File: src/rtl/hangman_guess_ctrl_pkg.sv
// Shared definitions for the Hangman guess controller slice.
//   game_state_e : encoding of current_state reported by game_status
//   LETTER_W     : bits per letter code (A=0 .. Z=25)
//   NUM_LETTERS  : size of the alphabet / used-letter mask
package hangman_guess_ctrl_pkg;

  typedef enum logic [1:0] {
    GS_START    = 2'd0,
    GS_INGAME   = 2'd1,
    GS_WINGAME  = 2'd2,
    GS_LOSTGAME = 2'd3
  } game_state_e;

  localparam int LETTER_W    = 5;
  localparam int NUM_LETTERS = 26;

endpackage

File: src/rtl/hangman_guess_ctrl_if.sv
// Guess handshake between the keyboard/letter decoder (master) and the
// guess controller (slave).
//   guess_valid  : letter offered by the decoder
//   guess_letter : offered letter code
//   guess_ready  : controller accepts a guess this cycle
//   hit/miss/dup : single-cycle outcome pulses for an offered guess
interface hangman_guess_ctrl_if;
  import hangman_guess_ctrl_pkg::*;

  logic                guess_valid;
  logic [LETTER_W-1:0] guess_letter;
  logic                guess_ready;
  logic                hit;
  logic                miss;
  logic                dup;

  modport master (
    output guess_valid, guess_letter,
    input  guess_ready, hit, miss, dup
  );

  modport slave (
    input  guess_valid, guess_letter,
    output guess_ready, hit, miss, dup
  );
endinterface

File: src/rtl/hangman_guess_ctrl_letter_scan.sv
// letter_scan: walks the secret word one position per cycle comparing it
// against a latched guess letter.
//   clk, reset : clock, asynchronous active-low reset
//   start      : latch letter_in, clear match, begin at index 0
//   cancel     : abandon a scan in progress
//   letter_in  : guess letter to latch on start
//   letters    : secret word, one letter per position
//   len        : number of active positions (already clamped)
//   idx        : position compared in the current cycle
//   pos_hit    : current position is active and matches
//   done       : current cycle compares the last position
//   match      : at least one active position has matched so far
module letter_scan
  import hangman_guess_ctrl_pkg::*;
#(
  parameter int WORD_LEN = 8
) (
  input  logic                                      clk,
  input  logic                                      reset,
  input  logic                                      start,
  input  logic                                      cancel,
  input  logic [LETTER_W-1:0]                       letter_in,
  input  logic [WORD_LEN-1:0][LETTER_W-1:0]         letters,
  input  logic [$clog2(WORD_LEN+1)-1:0]             len,
  output logic [((WORD_LEN > 1) ? $clog2(WORD_LEN) : 1)-1:0] idx,
  output logic                                      pos_hit,
  output logic                                      done,
  output logic                                      match
);
  localparam int LENW = $clog2(WORD_LEN+1);
  localparam int IW   = (WORD_LEN > 1) ? $clog2(WORD_LEN) : 1;

  logic                busy;
  logic [LETTER_W-1:0] letter_q;

  // Positions at or beyond len are never compared as matches.
  assign pos_hit = busy && (LENW'(idx) < len) && (letters[idx] == letter_q);
  assign done    = busy && (idx == IW'(WORD_LEN-1));

  always_ff @(posedge clk or negedge reset) begin
    if (!reset) begin
      busy     <= 1'b0;
      idx      <= '0;
      match    <= 1'b0;
      letter_q <= '0;
    end else if (start) begin
      busy     <= 1'b1;
      idx      <= '0;
      match    <= 1'b0;
      letter_q <= letter_in;
    end else if (cancel) begin
      busy <= 1'b0;
    end else if (busy) begin
      if (pos_hit) match <= 1'b1;
      if (done) busy <= 1'b0;
      else      idx  <= idx + IW'(1);
    end
  end
endmodule

File: src/rtl/hangman_guess_ctrl.sv
// hangman_guess_ctrl: sequences one Hangman round while game_status is INGAME.
//   clk, reset    : clock, asynchronous active-low reset
//   game_state    : current_state from game_status
//   word          : secret word, letter i at [5i+4:5i]
//   word_len      : active letters (0 or > WORD_LEN means WORD_LEN)
//   guess         : guess handshake and hit/miss/dup pulses (slave side)
//   revealed_mask : bit i set = position i shown
//   used_letters  : bit k set = letter k already guessed
//   lives_left    : remaining lives
//   win_game      : 1-cycle pulse, every position revealed
//   lost_game     : 1-cycle pulse, last life spent
module hangman_guess_ctrl
  import hangman_guess_ctrl_pkg::*;
#(
  parameter int WORD_LEN  = 8,
  parameter int MAX_LIVES = 6
) (
  input  logic                               clk,
  input  logic                               reset,
  input  logic [1:0]                         game_state,
  input  logic [LETTER_W*WORD_LEN-1:0]       word,
  input  logic [$clog2(WORD_LEN+1)-1:0]      word_len,
  hangman_guess_ctrl_if.slave                guess,
  output logic [WORD_LEN-1:0]                revealed_mask,
  output logic [NUM_LETTERS-1:0]             used_letters,
  output logic [$clog2(MAX_LIVES+1)-1:0]     lives_left,
  output logic                               win_game,
  output logic                               lost_game
);
  localparam int LENW = $clog2(WORD_LEN+1);
  localparam int LW   = $clog2(MAX_LIVES+1);
  localparam int IW   = (WORD_LEN > 1) ? $clog2(WORD_LEN) : 1;

  typedef enum logic [2:0] {S_IDLE, S_WAIT, S_SCAN, S_JUDGE, S_END} state_e;
  state_e state, state_next;

  logic [WORD_LEN-1:0][LETTER_W-1:0] letters;
  logic [LENW-1:0]     len_q, len_clamped;
  logic [WORD_LEN-1:0] reveal_init;
  logic [LW-1:0]       lives_dec;
  logic [IW-1:0]       scan_idx;
  logic ingame, accept, dup_set, scan_cancel;
  logic scan_hit, scan_done, scan_match;
  logic judge_win, judge_lost;

  assign ingame      = (game_state == GS_INGAME);
  assign scan_cancel = (state == S_SCAN) && !ingame;
  assign lives_dec   = (lives_left == '0) ? '0 : lives_left - LW'(1);
  // A win needs a hit, a loss needs a miss, so the two never coincide.
  assign judge_win   = scan_match && (&revealed_mask);
  assign judge_lost  = !scan_match && (lives_dec == '0);

  always_comb begin
    len_clamped = word_len;
    if (word_len == '0 || word_len > LENW'(WORD_LEN)) len_clamped = LENW'(WORD_LEN);
    reveal_init = '0;
    for (int unsigned i = 0; i < WORD_LEN; i++)
      reveal_init[i] = (LENW'(i) >= len_clamped);
  end

  always_comb begin
    state_next = state;
    accept     = 1'b0;
    dup_set    = 1'b0;
    unique case (state)
      S_IDLE: if (ingame) state_next = S_WAIT;
      S_WAIT: begin
        if (!ingame) begin
          state_next = S_IDLE;
        end else if (guess.guess_valid && guess.guess_letter < LETTER_W'(NUM_LETTERS)) begin
          if (used_letters[guess.guess_letter]) begin
            dup_set = 1'b1;
          end else begin
            accept     = 1'b1;
            state_next = S_SCAN;
          end
        end
      end
      S_SCAN: begin
        if (!ingame)        state_next = S_IDLE;
        else if (scan_done) state_next = S_JUDGE;
      end
      S_JUDGE: begin
        if (!ingame)                     state_next = S_IDLE;
        else if (judge_win || judge_lost) state_next = S_END;
        else                             state_next = S_WAIT;
      end
      S_END: if (!ingame) state_next = S_IDLE;
      default: state_next = S_IDLE;
    endcase
  end

  letter_scan #(.WORD_LEN(WORD_LEN)) u_scan (
    .clk       (clk),
    .reset     (reset),
    .start     (accept),
    .cancel    (scan_cancel),
    .letter_in (guess.guess_letter),
    .letters   (letters),
    .len       (len_q),
    .idx       (scan_idx),
    .pos_hit   (scan_hit),
    .done      (scan_done),
    .match     (scan_match)
  );

  always_ff @(posedge clk or negedge reset) begin
    if (!reset) begin
      state             <= S_IDLE;
      letters           <= '0;
      len_q             <= '0;
      revealed_mask     <= '0;
      used_letters      <= '0;
      lives_left        <= '0;
      guess.guess_ready <= 1'b0;
      guess.hit         <= 1'b0;
      guess.miss        <= 1'b0;
      guess.dup         <= 1'b0;
      win_game          <= 1'b0;
      lost_game         <= 1'b0;
    end else begin
      state             <= state_next;
      // Registered so guess_ready has no path from the guess inputs.
      guess.guess_ready <= (state_next == S_WAIT);
      guess.hit         <= 1'b0;
      guess.miss        <= 1'b0;
      guess.dup         <= dup_set;
      win_game          <= 1'b0;
      lost_game         <= 1'b0;

      if (state == S_IDLE && ingame) begin
        for (int unsigned i = 0; i < WORD_LEN; i++)
          letters[i] <= word[LETTER_W*i +: LETTER_W];
        len_q         <= len_clamped;
        used_letters  <= '0;
        revealed_mask <= reveal_init;
        lives_left    <= LW'(MAX_LIVES);
      end

      if (accept) used_letters[guess.guess_letter] <= 1'b1;

      if (state == S_SCAN && ingame && scan_hit) revealed_mask[scan_idx] <= 1'b1;

      if (state == S_JUDGE && ingame) begin
        guess.hit  <= scan_match;
        guess.miss <= !scan_match;
        if (!scan_match) lives_left <= lives_dec;
        win_game   <= judge_win;
        lost_game  <= judge_lost;
      end
    end
  end
endmodule

File: src/flat_wrapper.sv
// flat-port wrapper written by rule: the top's interface ports become plain ports
module hangman_guess_ctrl_flat import hangman_guess_ctrl_pkg::*;
#(
  parameter int WORD_LEN  = 8,
  parameter int MAX_LIVES = 6
)
  (clk, reset, game_state, word, word_len, revealed_mask, used_letters, lives_left, win_game, lost_game, guess_guess_valid, guess_guess_letter, guess_guess_ready, guess_hit, guess_miss, guess_dup);
  hangman_guess_ctrl_if guess_i ();
  input  logic clk;
  input  logic reset;
  input  logic [1:0] game_state;
  input  logic [LETTER_W*WORD_LEN-1:0] word;
  input  logic [$clog2(WORD_LEN+1)-1:0] word_len;
  output logic [WORD_LEN-1:0] revealed_mask;
  output logic [NUM_LETTERS-1:0] used_letters;
  output logic [$clog2(MAX_LIVES+1)-1:0] lives_left;
  output logic win_game;
  output logic lost_game;
  input wire logic [$bits(guess_i.guess_valid)-1:0] guess_guess_valid;
  input wire logic [$bits(guess_i.guess_letter)-1:0] guess_guess_letter;
  output wire logic [$bits(guess_i.guess_ready)-1:0] guess_guess_ready;
  output wire logic [$bits(guess_i.hit)-1:0] guess_hit;
  output wire logic [$bits(guess_i.miss)-1:0] guess_miss;
  output wire logic [$bits(guess_i.dup)-1:0] guess_dup;
  assign guess_i.guess_valid = guess_guess_valid;
  assign guess_i.guess_letter = guess_guess_letter;
  assign guess_guess_ready = guess_i.guess_ready;
  assign guess_hit = guess_i.hit;
  assign guess_miss = guess_i.miss;
  assign guess_dup = guess_i.dup;
  hangman_guess_ctrl #(.WORD_LEN(WORD_LEN), .MAX_LIVES(MAX_LIVES)) u_core (.clk(clk), .reset(reset), .game_state(game_state), .word(word), .word_len(word_len), .guess(guess_i), .revealed_mask(revealed_mask), .used_letters(used_letters), .lives_left(lives_left), .win_game(win_game), .lost_game(lost_game));
endmodule
File: config.mk
export PLATFORM = asap7
export DESIGN_NAME = hangman_guess_ctrl_flat
export DESIGN_NICKNAME = d
export VERILOG_FILES = /design/src/rtl/hangman_guess_ctrl_pkg.sv /design/src/rtl/hangman_guess_ctrl_if.sv /design/src/rtl/hangman_guess_ctrl_letter_scan.sv /design/src/rtl/hangman_guess_ctrl.sv /design/src/flat_wrapper.sv
export SDC_FILE = /design/constraint.sdc
export NUM_CORES = 1
export LEC_CHECK = 0
export ABC_AREA = 1
export ABC_CLOCK_PERIOD_IN_PS = 520
export BUFFER_PORTS_ARGS = -buffer_cell BUFx4_ASAP7_75t_R
export CAP_MARGIN = 20
export CORE_UTILIZATION = 30
export CORNER = WC
export DETAILED_ROUTE_END_ITERATION = 6
export SYNTH_ARGS = -nofsm -noshare
export SYNTH_HDL_FRONTEND = slang
export SYNTH_HIERARCHICAL = 1
export SYNTH_MINIMUM_KEEP_SIZE = 0
export SYNTH_SLANG_ARGS = --single-unit
File: constraint.sdc
# times in ps, capacitances in fF
create_clock -name clk -period 520 [get_ports clk]
set_input_delay 104 -clock clk [delete_from_list [all_inputs] [get_ports clk]]
set_output_delay 104 -clock clk [all_outputs]
set_load 5 [all_outputs]
==> results.cfg, run 1 <==
[status]
run_status = finished, final reports clean

[die]
start_util = 0.306
die_area_sq_um = 384
core_sq_um = 303
pin_count = 97
num_rows = 64
dieHeight_um = 19.6
die_w_um = 19.6

[global_route]
gr-max-usage-layer = M2
use_m3 = 0.118
grt_start_max_net_pins = 52
overflow = 0
track_usage = 0.0615
use_m2 = 0.143
grt_pass1_wl_um = 3040
grt_pass1_vias = 6223
globalRoutem4Util = 0.0194

[cells_and_area]
finalNonFillerCells = 1066
final_common_cell = INVx1
layout_common_cells = 135 x INVx1, 105 x BUFx4, 100 x DFFASRHQNx1, 100 x TIEHIx1, 99 x NOR2x1
final_nets = 987
fin_area_sq_um = 113
areaGrowthSynthToFinish_pct = 21.4
num_antenna_cells = 0
drive_gt1_frac = 0.215

[timing]
slew_headroom = 0.361
post-route-min-period_ps = 512
setup_viol = 0
worst_pin_slew_ps = 205
fin_worst_skew_ps = 8.28
maxSlewViolCount = 0
finalHoldViolations = 0
period_share = 0.985
max_freq_ghz = 1.95
rsz0062_at_grt = yes

[worst_hold_path]
hold_path_class = primary input to asynchronous set/reset pin

[setup_path]
crit_type = flop to flop
end_kind = flop
cp_cell_sequence = BUFx6f, BUFx12f, NAND2x1, AOI21x1, OAI21x1, NAND2x1, XNOR2x2, NOR3x1, AND2x2, NAND2x2, NOR2x1, AND2x2, AO21x1
start_kind = flop
arrival_ps = 587
crit_path_max_fanout = 14
reg2reg_to = u_core/revealed_mask[3]
cp_slowest_cell = DFFASRHQNx1
rrSetupSlack_ps = 8
r2r_cells = 13
slowest_delay_ps = 95
r2r-start = u_core/u_scan/idx[0]
cp.required_ps = 595

[clock_network]
htree_levels = 3
clock-sinks = 100
cts_tree = done
clk_pin_slew_worst_paths_ps = 46
clockBufferDepth = 2
cts_made_buffers = 9
clk-insertion-delay-late_ps = 100
root_buffer = BUFx4

[route]
drc = 0
avgViaCountPerCell = 6.05
first_pass_iters = 3
wl_um = 1890
ant_nets = 0
wl_per_cell_um = 1.78
drt_iter0_markers = 147
via_count = 6445

[synthesis]
ys_ff_latch = 100
synth.avg_cell_area_sq_um = 0.129
synthArstFlopShare = 1.00
synth_seq_area_share = 0.409
synth-main-ff-cell = DFFASRHQNx1
yosysUniqueCellTypes = 39
netlist_instances = 717
synth_area_sq_um = 92.8
yosys_warnings = 34

[power_and_ir_drop]
power_density_nw_per_um2 = 5060
vdd_drop_max_mv = 1.93
p_leak_nw = 1190

[place]
dpl.hpwl_um = 1470
dpl.cell_count = 1045
place_congestion = 0.539
portBuffers = 96
placed_area_sq_um = 110

[job]
drv_cap = 0
[where the power goes]
part	internal [mW]	switching, mW	leakage [nW]
logic	0.121	0.168	954
clock network	0.0316	0.0621	24.2
registers	0.166	0.0205	215
[registers in the layout (all words and copies together) (netlist names)]
| signal | cells |
|---|---|
| u_core/letters | 40 |
| u_core/used_letters | 26 |
| u_core/revealed_mask | 8 |
| u_core/u_scan/letter_q | 5 |
| u_core/len_q | 4 |
| u_core/lives_left | 3 |
| u_core/state | 3 |
| u_core/u_scan/idx | 3 |
| u_core/guess.dup | 1 |
| u_core/guess.guess_ready | 1 |
| u_core/guess.hit | 1 |
| u_core/guess.miss | 1 |
| u_core/lost_game | 1 |
| u_core/u_scan/busy | 1 |
| u_core/u_scan/match | 1 |
| u_core/win_game | 1 |
[cells by family (layout without fill, tap and decap cells)]
| family | count (synthesis) | after routing | synth area share |
|---|---|---|---|
| AND/OR/NAND/NOR | 252 | 252 | 0.253 |
| buffers and inverters | 182 | 305 | 0.125 |
| AO/OA/AOI/OAI | 180 | 180 | 0.211 |
| flip-flops | 100 | 100 | 0.409 |
| other | 2 | 100 | 0.000943 |
| XOR/XNOR | 1 | 1 | 0.00173 |
[per-layer routing]
metal	wire length, um	part of all wire
M7	0	0
M6	0	0
M5	77	0.041
M4	136	0.072
M3	903	0.48
M2	776	0.41
[metrics by stage]
step	TNS, ps	util	power [mW]	hold slack (ps)	setup slack [ps]
2_1_floorplan	0	-	0.430	75.8	5.67
3_3_place_gp	-30.8	0.363	0.467	92.4	-8.76
3_5_place_dp	-79.7	0.363	0.468	92.5	-16.3
4_1_cts	0	0.369	0.564	31.7	1.29
5_1_grt	-23.8	0.371	0.596	26.1	-10.6
6_report	0	0.371	0.570	32.8	7.60
[timing repair]
item,CTS,global route
hold buffers,0,0
setup buffers,1,4
endpoints found under the setup margin,8,7
resized for setup,1,7
pin swaps,0,2
[worst max-delay path by stage]
stage	start	endpoint	slack [ps]
floorplan	u_core/u_scan/idx[0]	u_core/revealed_mask[0]	6
global route	u_core/u_scan/idx[0]	u_core/revealed_mask[3]	-11
detailed placement	u_core/u_scan/idx[0]	u_core/revealed_mask[2]	-16
global placement	u_core/u_scan/idx[0]	u_core/revealed_mask[2]	-9
finish	u_core/u_scan/idx[0]	u_core/revealed_mask[3]	8
CTS	u_core/u_scan/idx[0]	u_core/revealed_mask[3]	1
[worst max-delay path: cells and delay by family, from the launching register on]
family,cells,cell delay (ps)
DFF,1,95
xor gates and xnor gates,1,57
buffers and inverters,2,74
AOI/OAI and AO/OA,3,69
and+or+nand+nor,7,185
[synthesized netlist by cell type, types with 3 or more instances]
cell type / count / area (sq um)
BUFx2: 19 / 1.39
BUFx3: 3 / 0.262
NOR2x1: 99 / 8.66
AND3x1: 8 / 0.700
NAND2x1: 79 / 6.91
NAND3x1: 8 / 1.28
INVx1: 136 / 5.95
OA21x2: 3 / 0.306
AOI21x1: 33 / 3.85
AND2x2: 13 / 1.14
INVx2: 4 / 0.233
OAI21x1: 69 / 8.05
BUFx6f: 5 / 0.729
AOI221x1: 3 / 0.612
BUFx12f: 9 / 2.36
DFFASRHQNx1: 100 / 37.9
NOR2x2: 4 / 0.583
NAND2x2: 3 / 0.437
AO21x1: 63 / 5.51
OR3x1: 30 / 2.62
[final cells by class]
class                      instances  area (sq um)
fill                            1548           191
multi-input combinational        433          43.3
sequential                       100          37.9
timing repair buffer             144          14.9
inverter                         145          6.82
tie                              100          4.37
tap                              128          3.73
clock buffer                      11          1.06
clock inverter                     5         0.452
Power figures use the tool's default switching activity.
==> inputs of run 2 (changes only) <==
--- a/config.mk
+++ b/config.mk
@@ -9,9 +9,11 @@
 export ABC_CLOCK_PERIOD_IN_PS = 520
 export BUFFER_PORTS_ARGS = -buffer_cell BUFx4_ASAP7_75t_R
 export CAP_MARGIN = 20
-export CORE_UTILIZATION = 30
+export CORE_UTILIZATION = 35
 export CORNER = WC
 export DETAILED_ROUTE_END_ITERATION = 6
+export SETUP_SLACK_MARGIN = 40.0
+export SKIP_CTS_REPAIR_TIMING = 1
 export SYNTH_ARGS = -nofsm -noshare
 export SYNTH_HDL_FRONTEND = slang
 export SYNTH_HIERARCHICAL = 1
==> run 2 against run 1 <==
Sequential power about the same. Global-route usage up 0.58 points. Critical path depth unchanged. Combinational power down 2%. Core utilization up 5.4 points. Routed wire length down 2.4%. Hold slack worse by 5.6 ps. Register-to-register slack worse by 3 ps. Largest cell class unchanged. Largest power group unchanged.
==> results.cfg, run 2 (synthesis results as in run 1) <==
[clock_network]
clock-sinks = 100
root_buffer = BUFx4
cts_made_buffers = 9
clk_pin_slew_worst_paths_ps = 47
htree_levels = 3
clk-insertion-delay-late_ps = 102
clockBufferDepth = 2
cts_tree = done

[place]
placed_area_sq_um = 109
place_ws_ps = -25.5
place_congestion = 0.549
portBuffers = 96
dpl.hpwl_um = 1390

[status]
run_status = finished, final reports clean

[cells_and_area]
num_antenna_cells = 0
n_fill_cell = 1441
layout_common_cells = 135 x INVx1, 105 x BUFx4, 100 x DFFASRHQNx1, 100 x TIEHIx1, 99 x NOR2x1
regMostFlops = u_core/letters
drive_gt1_frac = 0.213
final_common_cell = INVx1
largest_reg_flops = 40
final_nets = 986
fin_area_sq_um = 112
areaGrowthSynthToFinish_pct = 20.8
largest_registers = u_core/letters: 40 flops, u_core/used_letters: 26 flops, u_core/revealed_mask: 8 flops

[power_and_ir_drop]
power_density_nw_per_um2 = 5060
p_leak_nw = 1180
vdd_drop_max_mv = 2.74
finalPower_uw = 568

[route]
first_pass_iters = 4
drc = 0
drt_iter0_markers = 246
via_count = 6414
avgViaCountPerCell = 6.07
wl_um = 1850
wl_per_cell_um = 1.75
ant_nets = 0

[timing]
rsz0062_at_grt = yes
post-route-min-period_ps = 515
setup_viol = 0
maxSlewViolCount = 0
worst_pin_slew_ps = 162
setup_slack_ps = 4.63
fin_worst_skew_ps = 9.84
period_share = 0.991
max_freq_ghz = 1.94
slew_headroom = 0.495
hold_slack_ps = 27.3
finalHoldViolations = 0

[die]
dieHeight_um = 18.3
start_util = 0.352
die_w_um = 18.3
die_area_sq_um = 334
pin_count = 97
num_rows = 60
core_sq_um = 263

[setup_path]
r2r-start = u_core/u_scan/idx[0]
cp.required_ps = 594
r2r_cells = 13
reg2reg_to = u_core/revealed_mask[2]
start_kind = flop
crit_type = flop to flop
arrival_ps = 589
end_kind = flop
rrSetupSlack_ps = 5
crit_path_max_fanout = 7

[global_route]
grt_start_max_net_pins = 43
grt_pass1_vias = 6182
track_usage = 0.0673
overflow = 0
grt_pass1_wl_um = 2990

[job]
drv_cap = 0

[worst_hold_path]
hold_path_class = primary input to asynchronous set/reset pin
## run 2: cell count changes in the layout (fill, tap and decap cells not counted), moves of 2 or more
cell,delta
BUFx3,-2
BUFx2,+6
BUFx5,-2
BUFx6f,-5
INVx4,-2
## run 2: stage by stage
step	std cells	util	setup TNS [ps]
CTS	1050	0.422	-214
global placement	1034	0.415	-132
detailed placement	1034	0.415	-159
global route	1057	0.426	-80.8
finish	1057	0.426	0
floorplan	815	-	0
## run 2: metal layers
| metal | vias up | wire length (um) | GRT usage |
|---|---|---|---|
| M7 | - | 0 | 0 |
| M6 | 0 | 0 | 0 |
| M1 | 2551 | - | - |
| M2 | 3512 | 773 | 0.158 |
| M3 | 280 | 896 | 0.133 |
| M4 | 71 | 108 | 0.0176 |
| M5 | 0 | 70 | 0.0211 |
## run 2: worst max-delay path by stage
| stage | start | end | slack (ps) | cells after the start |
|---|---|---|---|---|
| after floorplan | u_core/u_scan/idx[0] | u_core/revealed_mask[0] | 12 | 14 |
| after global placement | u_core/u_scan/idx[0] | u_core/revealed_mask[2] | -22 | 12 |
| after detailed placement | u_core/u_scan/idx[0] | u_core/revealed_mask[2] | -26 | 12 |
| after CTS | u_core/u_scan/idx[0] | u_core/revealed_mask[2] | -31 | 12 |
| after global routing | u_core/u_scan/idx[0] | u_core/revealed_mask[2] | -15 | 14 |
| final | u_core/u_scan/idx[0] | u_core/revealed_mask[2] | 5 | 13 |
## run 2: power by group
part	internal (mW)	switching, mW	leakage, nW
clock	0.0317	0.0656	25.5
sequential	0.165	0.0207	215
combinational	0.115	0.168	941
## run 2: final cells by class
class                      count  area (sq um)  area share
multi-input combinational    433          43.3       0.386
clock inverter                 6         0.787     0.00702
clock buffer                  10         0.991     0.00884
tap                          120          3.50      0.0312
inverter                     145          6.87      0.0613
tie                          100          4.37      0.0390
timing repair buffer         143          14.4       0.128
sequential                   100          37.9       0.338
## run 2: worst max-delay path, cell delays in order (launching register included)
cell,delay (ps)
DFFASRHQNx1,95
BUFx6f,43
BUFx4f,41
NAND2x1,19
AOI21x1,20
OAI21x1,20
NAND2x1,25
XNOR2x2,57
NOR3x1,24
AND2x2,38
NAND2x2,19
NOR2x1,25
AND2x2,34
AO21x1,27
==> inputs of run 3 (changes only) <==
--- a/config.mk
+++ b/config.mk
@@ -6,7 +6,7 @@
 export NUM_CORES = 1
 export LEC_CHECK = 0
 export ABC_AREA = 1
-export ABC_CLOCK_PERIOD_IN_PS = 520
+export ABC_CLOCK_PERIOD_IN_PS = 516
 export BUFFER_PORTS_ARGS = -buffer_cell BUFx4_ASAP7_75t_R
 export CAP_MARGIN = 20
 export CORE_UTILIZATION = 35
==> constraint.sdc (replaced) <==
# times in ps, capacitances in fF
create_clock -name clk -period 516 [get_ports clk]
set_input_delay 103.2 -clock clk [delete_from_list [all_inputs] [get_ports clk]]
set_output_delay 103.2 -clock clk [all_outputs]
set_load 5 [all_outputs]
==> run 3 against run 2 <==
Clock skew shrank 2.1 ps. Final cell count grew 0.57%. Via count grew 0.61%. Die area is the same. Worst setup slack gained 0.66 ps. Sequential share of layout area shrank 0.21 points. Maximum frequency grew 0.91%. Count of clock-buffer cells in the layout grew 1. Final area grew 0.64%. Hold slack lost 4.8 ps. Largest cell class unchanged. Highest routed layer unchanged. Clock power grew 7%.
==> results.cfg, run 3 (synthesis results as in run 1) <==
[cells_and_area]
final_common_cell = INVx1
largest_registers = u_core/letters: 40 flops, u_core/used_letters: 26 flops, u_core/revealed_mask: 8 flops
drive_gt1_frac = 0.218
layout_common_cells = 135 x INVx1, 105 x BUFx4, 100 x DFFASRHQNx1, 100 x TIEHIx1, 99 x NOR2x1
final_nets = 993
areaGrowthSynthToFinish_pct = 21.6
regMostFlops = u_core/letters
largest_reg_flops = 40
fin_area_sq_um = 113
num_antenna_cells = 0

[job]
drv_cap = 0

[place]
placed_area_sq_um = 110
portBuffers = 96
place_ws_ps = -17.0
dpl.hpwl_um = 1420
place_congestion = 0.541

[global_route]
track_usage = 0.0677
overflow = 0
grt_pass1_vias = 6105
grt_pass1_wl_um = 3000
grt_start_max_net_pins = 44

[power_and_ir_drop]
vdd_drop_max_mv = 2.16
power_density_nw_per_um2 = 5180
p_leak_nw = 1210
power.share.clock = 0.178
p_seq_frac = 0.322
p_switching_uw = 254
switching_share = 0.435
p_int_uw = 329
combPwrFrac = 0.500

[status]
run_status = finished, final reports clean

[die]
num_rows = 60
pin_count = 97
core_sq_um = 263
die_area_sq_um = 334
start_util = 0.352
dieHeight_um = 18.3
die_w_um = 18.3

[timing]
setup_tns_ps = 0
max_freq_ghz = 1.96
slew_headroom = 0.437
setup_viol = 0
post-route-min-period_ps = 511
rsz0062_at_grt = yes
period_share = 0.990
finalHoldViolations = 0
fin_worst_skew_ps = 7.75
setup_slack_ps = 5.29
worst_pin_slew_ps = 180
maxSlewViolCount = 0

[setup_path]
start_kind = flop
rrSetupSlack_ps = 5
crit_path_max_fanout = 15
crit_end = u_core/revealed_mask[2]
cp_cell_sequence = BUFx6f, BUFx12f, NAND2x1, AOI21x1, OAI21x1, NAND2x1, XNOR2x2, NOR3x1, AND2x2, NAND2x2, NOR2x1, AND2x2, AO21x1
r2r_cells = 13
r2r-start = u_core/u_scan/idx[0]
cp.required_ps = 588
crit_type = flop to flop
end_kind = flop
slowest_delay_ps = 95
reg2reg_to = u_core/revealed_mask[2]
arrival_ps = 583
cp_slowest_cell = DFFASRHQNx1
critPathLaunch = u_core/u_scan/idx[0]

[clock_network]
cts_made_buffers = 9
clock-sinks = 100
htree_levels = 3
clk_pin_slew_worst_paths_ps = 45
root_buffer = BUFx4
clk-insertion-delay-late_ps = 100
cts_tree = done
clockBufferDepth = 2

[worst_hold_path]
hold_path_class = primary input to asynchronous set/reset pin

[route]
wl_um = 1860
wl_per_cell_um = 1.75
via_count = 6453
drt_iter0_markers = 118
first_pass_iters = 4
avgViaCountPerCell = 6.07
drc = 0
ant_nets = 0
run 3: per-layer routing:
metal  track usage  wire (um)  vias up
M7               0          0        -
M5          0.0201         63        0
M2           0.162        788     3575
M1               -          -     2564
M3           0.130        898      248
M6               0          0        0
M4          0.0203        110       66
run 3: how the worst min path moves through the flow:
| stage | endpoint | slack [ps] | cells past startpoint |
|---|---|---|---|
| global route | u_core/letters[31] | 18 | 1 |
| detailed placement | u_core/u_scan/match | 88 | 1 |
| global placement | u_core/u_scan/match | 89 | 1 |
| floorplan | u_core/guess.dup | 75 | 0 |
| finish | u_core/letters[31] | 22 | 1 |
| CTS | u_core/letters[25] | 26 | 1 |
run 3: metrics by stage:
| step | power (mW) | hold WS (ps) | utilization | instances |
|---|---|---|---|---|
| floorplan | 0.434 | 75.0 | - | 815 |
| global placement | 0.462 | 89.4 | 0.416 | 1036 |
| detailed placement | 0.463 | 87.9 | 0.416 | 1036 |
| CTS | 0.565 | 26.4 | 0.423 | 1051 |
| global route | 0.610 | 17.9 | 0.428 | 1063 |
| finish | 0.584 | 22.4 | 0.428 | 1063 |
run 3: final cells by class:
| cell class | instances | area [sq um] |
|---|---|---|
| inverters | 145 | 6.79 |
| clock buffers | 11 | 1.33 |
| fillers | 1406 | 151 |
| multi-input cells | 433 | 43.3 |
| clock inverters | 4 | 0.379 |
| well taps | 120 | 3.50 |
| tie cells | 100 | 4.37 |
| flip-flops and latches | 100 | 37.9 |
| repair inverters | 1 | 0.0729 |
| repair buffers | 149 | 15.2 |
run 3: worst max-delay path, delay by kind of cell, from the launching register on:
kind / cells / cell delay, ps
simple gates: 7 / 183
flops: 1 / 95
buf+inv: 2 / 75
compound gates: 3 / 68
xor+xnor: 1 / 58
run 3: power groups by stage:
stage	clock (mW)	sequential (mW)	combinational, mW
after floorplan	0	0.190	0.244
after global placement	0	0.193	0.269
after detailed placement	0	0.193	0.270
after CTS	0.106	0.190	0.270
after global routing	0.111	0.190	0.309
final	0.104	0.188	0.292
